`config.mk`:
```
export PLATFORM = ihp-sg13g2
export DESIGN_NAME = edge_event_arbiter
export DESIGN_NICKNAME = d
export VERILOG_FILES = /design/src/rtl/edge_event_arbiter.sv
export SDC_FILE = /design/constraint.sdc
export NUM_CORES = 1
export LEC_CHECK = 0
export BUFFER_PORTS_ARGS = -buffer_cell sg13g2_buf_4
export CORE_ASPECT_RATIO = 0.9
export CORE_MARGIN = 30
export CORE_UTILIZATION = 66
export DETAILED_ROUTE_END_ITERATION = 6
export PLACE_DENSITY = 0.95
export SYNTH_ARGS = -nofsm -noshare
export SYNTH_HDL_FRONTEND = slang
export SYNTH_SLANG_ARGS = --single-unit
```
`constraint.sdc`:
```
create_clock -name clk -period 4.1 [get_ports clk]
set_input_delay 0.41 -clock clk [delete_from_list [all_inputs] [get_ports clk]]
set_output_delay 0.41 -clock clk [all_outputs]
set_load 0.02 [all_outputs]
```
`src/rtl/edge_event_arbiter.sv`:
```
// edge_event_arbiter: serialises per-channel rise/fall pulses onto one valid/ready
// event stream. Requesters are served round-robin. A pulse that arrives while its
// requester already has an event pending is dropped and counted in a saturating counter.
// Optional feature macro: EDGE_ARB_TIMESTAMP_EN (adds a timestamp to each event).
module edge_event_arbiter #(
  parameter int unsigned N_CH  = 4,
  parameter int unsigned OVF_W = 8,
  parameter int unsigned TS_W  = 16
) (
  input  logic                                        clk,
  input  logic                                        rst_n,
  input  logic [N_CH-1:0]                             rise_in,
  input  logic [N_CH-1:0]                             fall_in,
  input  logic                                        enable,
  output logic                                        evt_valid,
  input  logic                                        evt_ready,
  output logic [((N_CH > 1) ? $clog2(N_CH) : 1)-1:0]  evt_chan,
  output logic                                        evt_is_rise,
  output logic                                        busy,
  output logic [OVF_W-1:0]                            ovf_cnt,
  output logic                                        ovf_flag,
  input  logic                                        ovf_clr
`ifdef EDGE_ARB_TIMESTAMP_EN
  ,
  output logic [TS_W-1:0]                             evt_ts
`endif
);

  localparam int unsigned CH_W = (N_CH > 1) ? $clog2(N_CH) : 1;
  localparam int unsigned R    = 2 * N_CH;
  localparam int unsigned R_W  = $clog2(R);

  // Elaboration-time parameter range check
  if (N_CH < 1 || N_CH > 16 || OVF_W < 1 || TS_W < 1) begin : g_param_check
    $error("edge_event_arbiter: parameter out of range");
  end

  logic [R-1:0]   pending;
  logic [R_W-1:0] rr_ptr;

  logic [R-1:0]   req_c;
  logic [R-1:0]   cap_c;
  logic [R-1:0]   clr_mask_c;
  logic [R-1:0]   drop_c;
  logic [R-1:0]   pending_nxt_c;
  logic           ovf_any_c;
  logic           load_en_c;
  logic           do_load_c;
  logic           grant_found_c;
  logic [R_W-1:0] grant_idx_c;
  logic [R_W-1:0] cand_c;
  logic [R_W-1:0] rr_nxt_c;
  logic           evt_valid_nxt_c;

  // Interleave pulses into requester order: r = 2*c + (fall ? 1 : 0)
  always_comb begin
    req_c = '0;
    for (int unsigned c = 0; c < N_CH; c++) begin
      req_c[2*c]     = rise_in[c];
      req_c[2*c + 1] = fall_in[c];
    end
  end

  // Round-robin pick: first pending requester at or after rr_ptr, wrapping
  always_comb begin
    grant_found_c = 1'b0;
    grant_idx_c   = '0;
    cand_c        = '0;
    for (int unsigned i = 0; i < R; i++) begin
      cand_c = R_W'((32'(rr_ptr) + i) % R);
      if (!grant_found_c && pending[cand_c]) begin
        grant_found_c = 1'b1;
        grant_idx_c   = cand_c;
      end
    end
  end

  // Capture, load and overflow decisions for this cycle
  always_comb begin
    load_en_c       = !evt_valid || evt_ready;
    do_load_c       = load_en_c && grant_found_c;
    clr_mask_c      = do_load_c ? (R'(1) << grant_idx_c) : '0;
    cap_c           = enable ? req_c : '0;
    drop_c          = cap_c & pending & ~clr_mask_c;
    ovf_any_c       = |drop_c;
    pending_nxt_c   = (pending & ~clr_mask_c) | cap_c;
    rr_nxt_c        = (grant_idx_c == R_W'(R - 1)) ? '0 : grant_idx_c + R_W'(1);
    evt_valid_nxt_c = load_en_c ? grant_found_c : evt_valid;
  end

  // Pending set, round-robin pointer and output event stage
  always_ff @(posedge clk or negedge rst_n) begin
    if (!rst_n) begin
      pending     <= '0;
      rr_ptr      <= '0;
      evt_valid   <= 1'b0;
      evt_chan    <= '0;
      evt_is_rise <= 1'b0;
      busy        <= 1'b0;
    end else begin
      pending   <= pending_nxt_c;
      evt_valid <= evt_valid_nxt_c;
      busy      <= (|pending_nxt_c) || evt_valid_nxt_c;
      if (do_load_c) begin
        evt_chan    <= CH_W'(grant_idx_c >> 1);
        evt_is_rise <= ~grant_idx_c[0];
        rr_ptr      <= rr_nxt_c;
      end
    end
  end

  // Saturating drop counter and sticky flag; a same-cycle drop beats the clear
  always_ff @(posedge clk or negedge rst_n) begin
    if (!rst_n) begin
      ovf_cnt  <= '0;
      ovf_flag <= 1'b0;
    end else if (ovf_any_c) begin
      ovf_flag <= 1'b1;
      if (ovf_clr) begin
        ovf_cnt <= OVF_W'(1);
      end else if (!(&ovf_cnt)) begin
        ovf_cnt <= ovf_cnt + OVF_W'(1);
      end
    end else if (ovf_clr) begin
      ovf_cnt  <= '0;
      ovf_flag <= 1'b0;
    end
  end

`ifdef EDGE_ARB_TIMESTAMP_EN
  logic [TS_W-1:0] ts_cnt;
  logic [TS_W-1:0] ts_q [R];
  logic [R-1:0]    cap_new_c;

  // Pulses that actually set a pending bit (dropped ones keep the older stamp)
  always_comb begin
    cap_new_c = cap_c & ~drop_c;
  end

  // Free-running timestamp counter
  always_ff @(posedge clk or negedge rst_n) begin
    if (!rst_n) begin
      ts_cnt <= '0;
    end else begin
      ts_cnt <= ts_cnt + TS_W'(1);
    end
  end

  // Per-requester stamp taken at capture
  always_ff @(posedge clk or negedge rst_n) begin
    if (!rst_n) begin
      for (int unsigned r = 0; r < R; r++) begin
        ts_q[r] <= '0;
      end
    end else begin
      for (int unsigned r = 0; r < R; r++) begin
        if (cap_new_c[r]) begin
          ts_q[r] <= ts_cnt;
        end
      end
    end
  end

  // Timestamp travels with the event payload
  always_ff @(posedge clk or negedge rst_n) begin
    if (!rst_n) begin
      evt_ts <= '0;
    end else if (do_load_c) begin
      evt_ts <= ts_q[grant_idx_c];
    end
  end
`else
  // Timestamp feature not built: no counter, stamps or evt_ts port.
`endif

endmodule
```
==> flow_summary.yaml, run 1 <==
detailed_routing:
  wire_per_inst_um: 27.1
  drt-initial-drc-count: 329
  drc: 0
  routed_via_density: 7.13
  wl_mm: 9.86
  vias: 2594
  firstDrtPassIters: 4
  ant_nets: 0
worst_setup_path:
  path_max_fanout: 8
  timing.rr.end: "ovf_cnt[4]"
  required_ns: 4.15
  critPathLaunchType: "flip-flop"
  reg2reg_depth: 15
  crit_path_end_kind: "flip-flop"
  cp.arrival_ns: 3.07
  endpoint: "ovf_cnt[4]"
  regToRegStartpoint: "rr_ptr[1]"
  r2r_slack_ns: 1.08
  critPathKind: "flip-flop to flip-flop"
  critical_path.startpoint: "rr_ptr[1]"
sta:
  hold_viol: 0
  fin_crit_sh: 0.736
  drv_fanout: 0
  setup_ws_ns: 1.08
  finalClockSkew_ns: 0.00394
  fmax_ghz: 0.331
  setup_viol: 0
  rsz0062_at_grt: "no"
  drv_slew: 0
  tightest_slew_ns: 0.287
  fin_crit_ns: 3.02
  finalSetupTns_ns: 0
  whs_ns: 0.290
  max-slew-margin-rel: 0.886
global_routing:
  grt_pass1_wl_mm: 15.8
  antenna_found_initial: 0
  grt_max_degree: 9
  grt_usage: 0.0644
  grt_pass1_vias: 2562
  grt.overflow.total: 0
clock_network:
  ctsHoldBuffers: 0
  cts-root-buf: "buf_4"
  postCtsResizedCells: 0
  cts_setup_buffers: 0
  cts_tree: "built"
  path_clk_slew_ns: 0.05
  cts_buffer_depth: 2
  clk_latency_ns: 0.19
  numCtsBuffers: 5
  cts_sinks: 24
  cts_max_level: 2
layout:
  diodes: 0
  fin_nets: 379
  final_util: 0.750
  area_delta_synth_final_pct: 7.57
  nFillCells: 289
  layout-drive-gt1-share: 0.113
yosys:
  synthSimpleGateAreaFrac: 0.302
  seq_area_frac_synth: 0.255
  synth_xor_area_frac: 0.00946
  syn_inst: 327
  synth_compound_area_frac: 0.184
  avgSynthCellArea_um2: 14.1
  yosys_most_used_dff: "dfrbpq_1"
  ys_ff_latch: 24
  yosys_warnings: 1
  syn_area_mm2: 0.00460
  synth.area.mux_share: 0.158
  synth_comb_area_leader: "simple AND/OR/NAND/NOR gates"
  syn_nets: 340
  synth_cell_type_count: 35
outcome:
  status: "finished, final reports clean"
floorplan:
  die_h_um: 139
  io_pins: 27
  initial_core_util: 0.697
  rows: 20
  core_area_mm2: 0.00660
  die_w_um: 148
  tap_cells: 0
  dieArea_mm2: 0.0206
pwr:
  p_per_area_mw_per_mm2: 306
  ir_drop_uv: 2080
  power_leakage_uw: 0.136
placed_design:
  portBuffers: 26
  pre_cts_slack_ns: 1.12
  hpwl_mm: 8.05
  gp_congestion: 0.520
flow_run:
  drv_cap: 0
worst_hold_path:
  hold_class: "flip-flop to flip-flop"
==> state kept, by name (all words and copies together), names as in the netlist <==
name and cells:
ovf_flag 1, evt_valid 1, rr_ptr 2, evt_is_rise 1, evt_chan 2, pending 8
busy 1, ovf_cnt 8
==> synthesized netlist by cell type (10+ instances only) <==
library cell	number	area (um^2)
nand2_1	34	247
dfrbpq_1	24	1180
nor2_1	23	167
and2_1	18	163
a21o_1	17	216
mux2_1	17	308
o21ai_1	17	154
inv_1	15	81.6
nand3_1	15	136
nor2b_1	14	127
a21oi_1	13	118
a22oi_1	13	141
buf_2	13	118
a221oi_1	10	145
mux4_1	10	381
==> critical path, cell delays in order, from the launching register on <==
cell	delay [ns]
dfrbpq_1	0.22
buf_1	0.16
buf_1	0.17
buf_1	0.18
mux2_1	0.25
buf_1	0.17
mux4_1	0.23
nor2_1	0.15
a21o_1	0.15
a22oi_1	0.10
and2_1	0.18
or4_1	0.23
a221oi_1	0.19
buf_1	0.24
nand2_2	0.11
a221oi_1	0.15
==> final cells by class <==
| type | count | area (um^2) | share of cell area |
|---|---|---|---|
| clock buffer | 5 | 72.6 | 0.0147 |
| inverter | 15 | 81.6 | 0.0165 |
| sequential | 24 | 1180 | 0.237 |
| multi-input combinational | 262 | 3010 | 0.608 |
| timing repair buffer | 58 | 610 | 0.123 |
==> logic make-up after synthesis <==
logic type | count (synthesis)
AO/OA/AOI/OAI | 75
XOR/XNOR | 3
buffers and inverters | 41
flip-flops | 24
multiplexers | 29
AND/OR/NAND/NOR | 155
==> cells in the final DEF, fill, tap and decap left out, types with 13 or more instances in the layout <==
cell type / Yosys / final
nor2b_1: 14 / 14
mux2_1: 17 / 17
buf_1: 6 / 32
nor2_1: 23 / 23
and2_1: 18 / 18
nand3_1: 15 / 15
dfrbpq_1: 24 / 24
buf_4: 4 / 31
nand2_1: 34 / 34
a21oi_1: 13 / 13
o21ai_1: 17 / 17
inv_1: 15 / 15
a22oi_1: 13 / 13
a21o_1: 17 / 17
==> worst min-delay path by stage <==
| stage | startpoint | to | slack (ns) | depth (start not counted) |
|---|---|---|---|---|
| after detailed placement | evt_chan[0] | evt_chan[0] | 0.29 | 2 |
| after floorplan | evt_chan[0] | evt_chan[0] | 0.32 | 2 |
| after global placement | evt_chan[0] | evt_chan[0] | 0.28 | 2 |
| after global routing | evt_chan[0] | evt_chan[0] | 0.32 | 2 |
| final | evt_chan[0] | evt_chan[0] | 0.29 | 2 |
| after CTS | evt_chan[0] | evt_chan[0] | 0.30 | 2 |
==> where the power goes <==
group | switching, uW | internal [uW]
registers | 54.1 | 397
logic | 534 | 437
clock network | 48.2 | 45.0
==> metrics by stage <==
stage,total power [uW],instance area [um^2],std cells
floorplan,1240,4600,327
global placement,1370,4880,359
detailed placement,1400,4880,359
CTS,1500,4950,364
global route,1600,4950,364
finish,1510,4950,364
==> metal layers <==
layer | GRT usage | wire, um
Metal3 | 0.105 | 4460
Metal5 | 0 | 0
Metal2 | 0.157 | 4750
Metal4 | 0.000868 | 643
No activity file was read; power rests on OpenSTA's default activity.
==> run 2, diff against run 1 <==
CORE_UTILIZATION = 61   (was 66)
PLACE_DENSITY = 0.92   (was 0.95)
clock period = 2.8 ns   (was 4.1 ns; I/O delays follow)
==> run 2 against run 1 <==
  * Clock skew about the same
  * Critical path depth decreased by 3
  * Global-route usage decreased by 0.17 points
  * Count of clock-buffer cells in the layout unchanged
  * Final cell count increased by 2.5%
  * Sequential cell count unchanged
  * Critical path type unchanged
==> flow_summary.yaml, run 2 (same netlist as run 1, synthesis figures left out) <==
layout:
  final_util: 0.694
  nFillCells: 358
  seq_area_mm2: 0.00118
  multi_input_area_mm2: 0.00301
  top_regs: "ovf_cnt (8), pending (8)"
  fin_nets: 388
  area_delta_synth_final_pct: 9.18
  layout-drive-gt1-share: 0.123
  final-instance-count-excl-fill: 373
  final_cell_mix: "buf_1, nand2_1, buf_4, dfrbpq_1, nor2_1"
  final_common_cell: "buf_1"
  diodes: 0
detailed_routing:
  ant_nets: 0
  wl_mm: 10.2
  drt-initial-drc-count: 292
  vias: 2706
  drc: 0
  wire_per_inst_um: 27.3
  routed_via_density: 7.25
  firstDrtPassIters: 5
clock_network:
  path_clk_slew_ns: 0.04
  cts_buffer_depth: 2
  numCtsBuffers: 5
  cts_tree: "built"
  clk_latency_ns: 0.19
  cts-root-buf: "buf_4"
  ctsHoldBuffers: 0
  cts_max_level: 2
  cts_sinks: 24
sta:
  hold_viol: 0
  finalSetupTns_ns: 0
  rsz0062_at_grt: "no"
  max-slew-margin-rel: 0.902
  fmax_ghz: 0.388
  whs_ns: 0.235
  fin_crit_ns: 2.58
  setup_viol: 0
  tightest_slew_ns: 0.247
  setup_ws_ns: 0.220
  drv_slew: 0
  finalClockSkew_ns: 0.00424
  fin_crit_sh: 0.921
  drv_fanout: 0
worst_setup_path:
  path_cells: "buf_1, mux2_1, mux4_1, nor2_1, a21o_1, a22oi_1, and2_1, or4_1, a221oi_1, buf_1, a21oi_2, mux2_1"
  cp.arrival_ns: 2.65
  critical-path-top-delay-family: "multiplexers"
  required_ns: 2.87
  critPathKind: "flip-flop to flip-flop"
  path_buf_inv: 2
  critPathLaunchType: "flip-flop"
  crit_path_end_kind: "flip-flop"
  critPathSlowestCell: "mux4_1"
  path_max_fanout: 8
  slowest_delay_ns: 0.29
floorplan:
  dieArea_mm2: 0.0216
  rows: 21
  io_pins: 27
  tap_cells: 0
  die_w_um: 152
  die_h_um: 142
  core_area_mm2: 0.00724
  initial_core_util: 0.636
global_routing:
  grt_usage: 0.0628
  grt_max_degree: 9
  grt_pass1_vias: 2514
  grt_pass1_wl_mm: 15.9
  antenna_found_initial: 0
  grt.overflow.total: 0
placed_design:
  place_inst: 366
  gp_congestion: 0.499
  hpwl_mm: 8.53
  portBuffers: 26
  pre_cts_slack_ns: 0.266
outcome:
  status: "finished, final reports clean"
pwr:
  p_per_area_mw_per_mm2: 448
  power_leakage_uw: 0.169
  ir_drop_uv: 3740
flow_run:
  drv_cap: 0
worst_hold_path:
  hold_class: "input pin to flip-flop"
## run 2: cell types whose count changed in the layout (fill, tap and decap cells not counted), sizes merged
cell / change
buf: +9
## run 2: area by class of cell
| type | count | area share |
|---|---|---|
| clock buffers | 5 | 0.0144 |
| multi-input cells | 262 | 0.599 |
| inverters | 15 | 0.0162 |
| flip-flops and latches | 24 | 0.234 |
| repair buffers | 67 | 0.136 |
## run 2: routing by layer
| layer | wire (um) | share of wire | global-route usage | vias to the layer above |
|---|---|---|---|---|
| Metal1 | - | - | - | 1296 |
| Metal2 | 4920 | 0.48 | 0.165 | 1202 |
| Metal3 | 4300 | 0.42 | 0.0929 | 204 |
| Metal4 | 946 | 0.093 | 0.00322 | 4 |
| Metal5 | 10 | 0.00098 | 0 | - |
## run 2: worst paths after layout
path / slack, ns / cells past startpoint / start / to
min reg2reg: 0.30 / 2 / evt_chan[0] / evt_chan[0]
min: 0.23 / 2 / ovf_clr / ovf_cnt[7]
max reg2reg: 0.22 / 12 / rr_ptr[1] / ovf_cnt[2]
max: 0.22 / 12 / rr_ptr[1] / ovf_cnt[2]
min in group asynchronous: 0.27 / 1 / rst_n / ovf_cnt[7]
max in group asynchronous: 1.99 / 3 / rst_n / evt_chan[0]
## run 2: repair_timing
action / in CTS / in global routing
setup buffers: 0 / 2
resized for setup: 0 / 0
setup endpoints to repair: 0 / 4
## run 2: power breakdown
group / internal [uW] / switching, uW / total [uW]
registers: 581 / 83.2 / 664
clock network: 65.8 / 69.0 / 135
logic: 665 / 788 / 1450
## run 2: worst register-to-register path, stage by stage (launching register included)
cell      delay [ns]
dfrbpq_1        0.27
buf_1           0.17
mux2_1          0.23
mux4_1          0.29
nor2_1          0.18
a21o_1          0.15
a22oi_1         0.11
and2_1          0.19
or4_1           0.23
a221oi_1        0.22
buf_1           0.19
a21oi_2         0.09
mux2_1          0.14
## run 2: metrics by stage
step | cell area [um^2] | power [uW]
6_report | 5030 | 2250
5_1_grt | 5030 | 2380
4_1_cts | 5010 | 2210
3_5_place_dp | 4940 | 2070
3_3_place_gp | 4940 | 2030
2_1_floorplan | 4600 | 1820
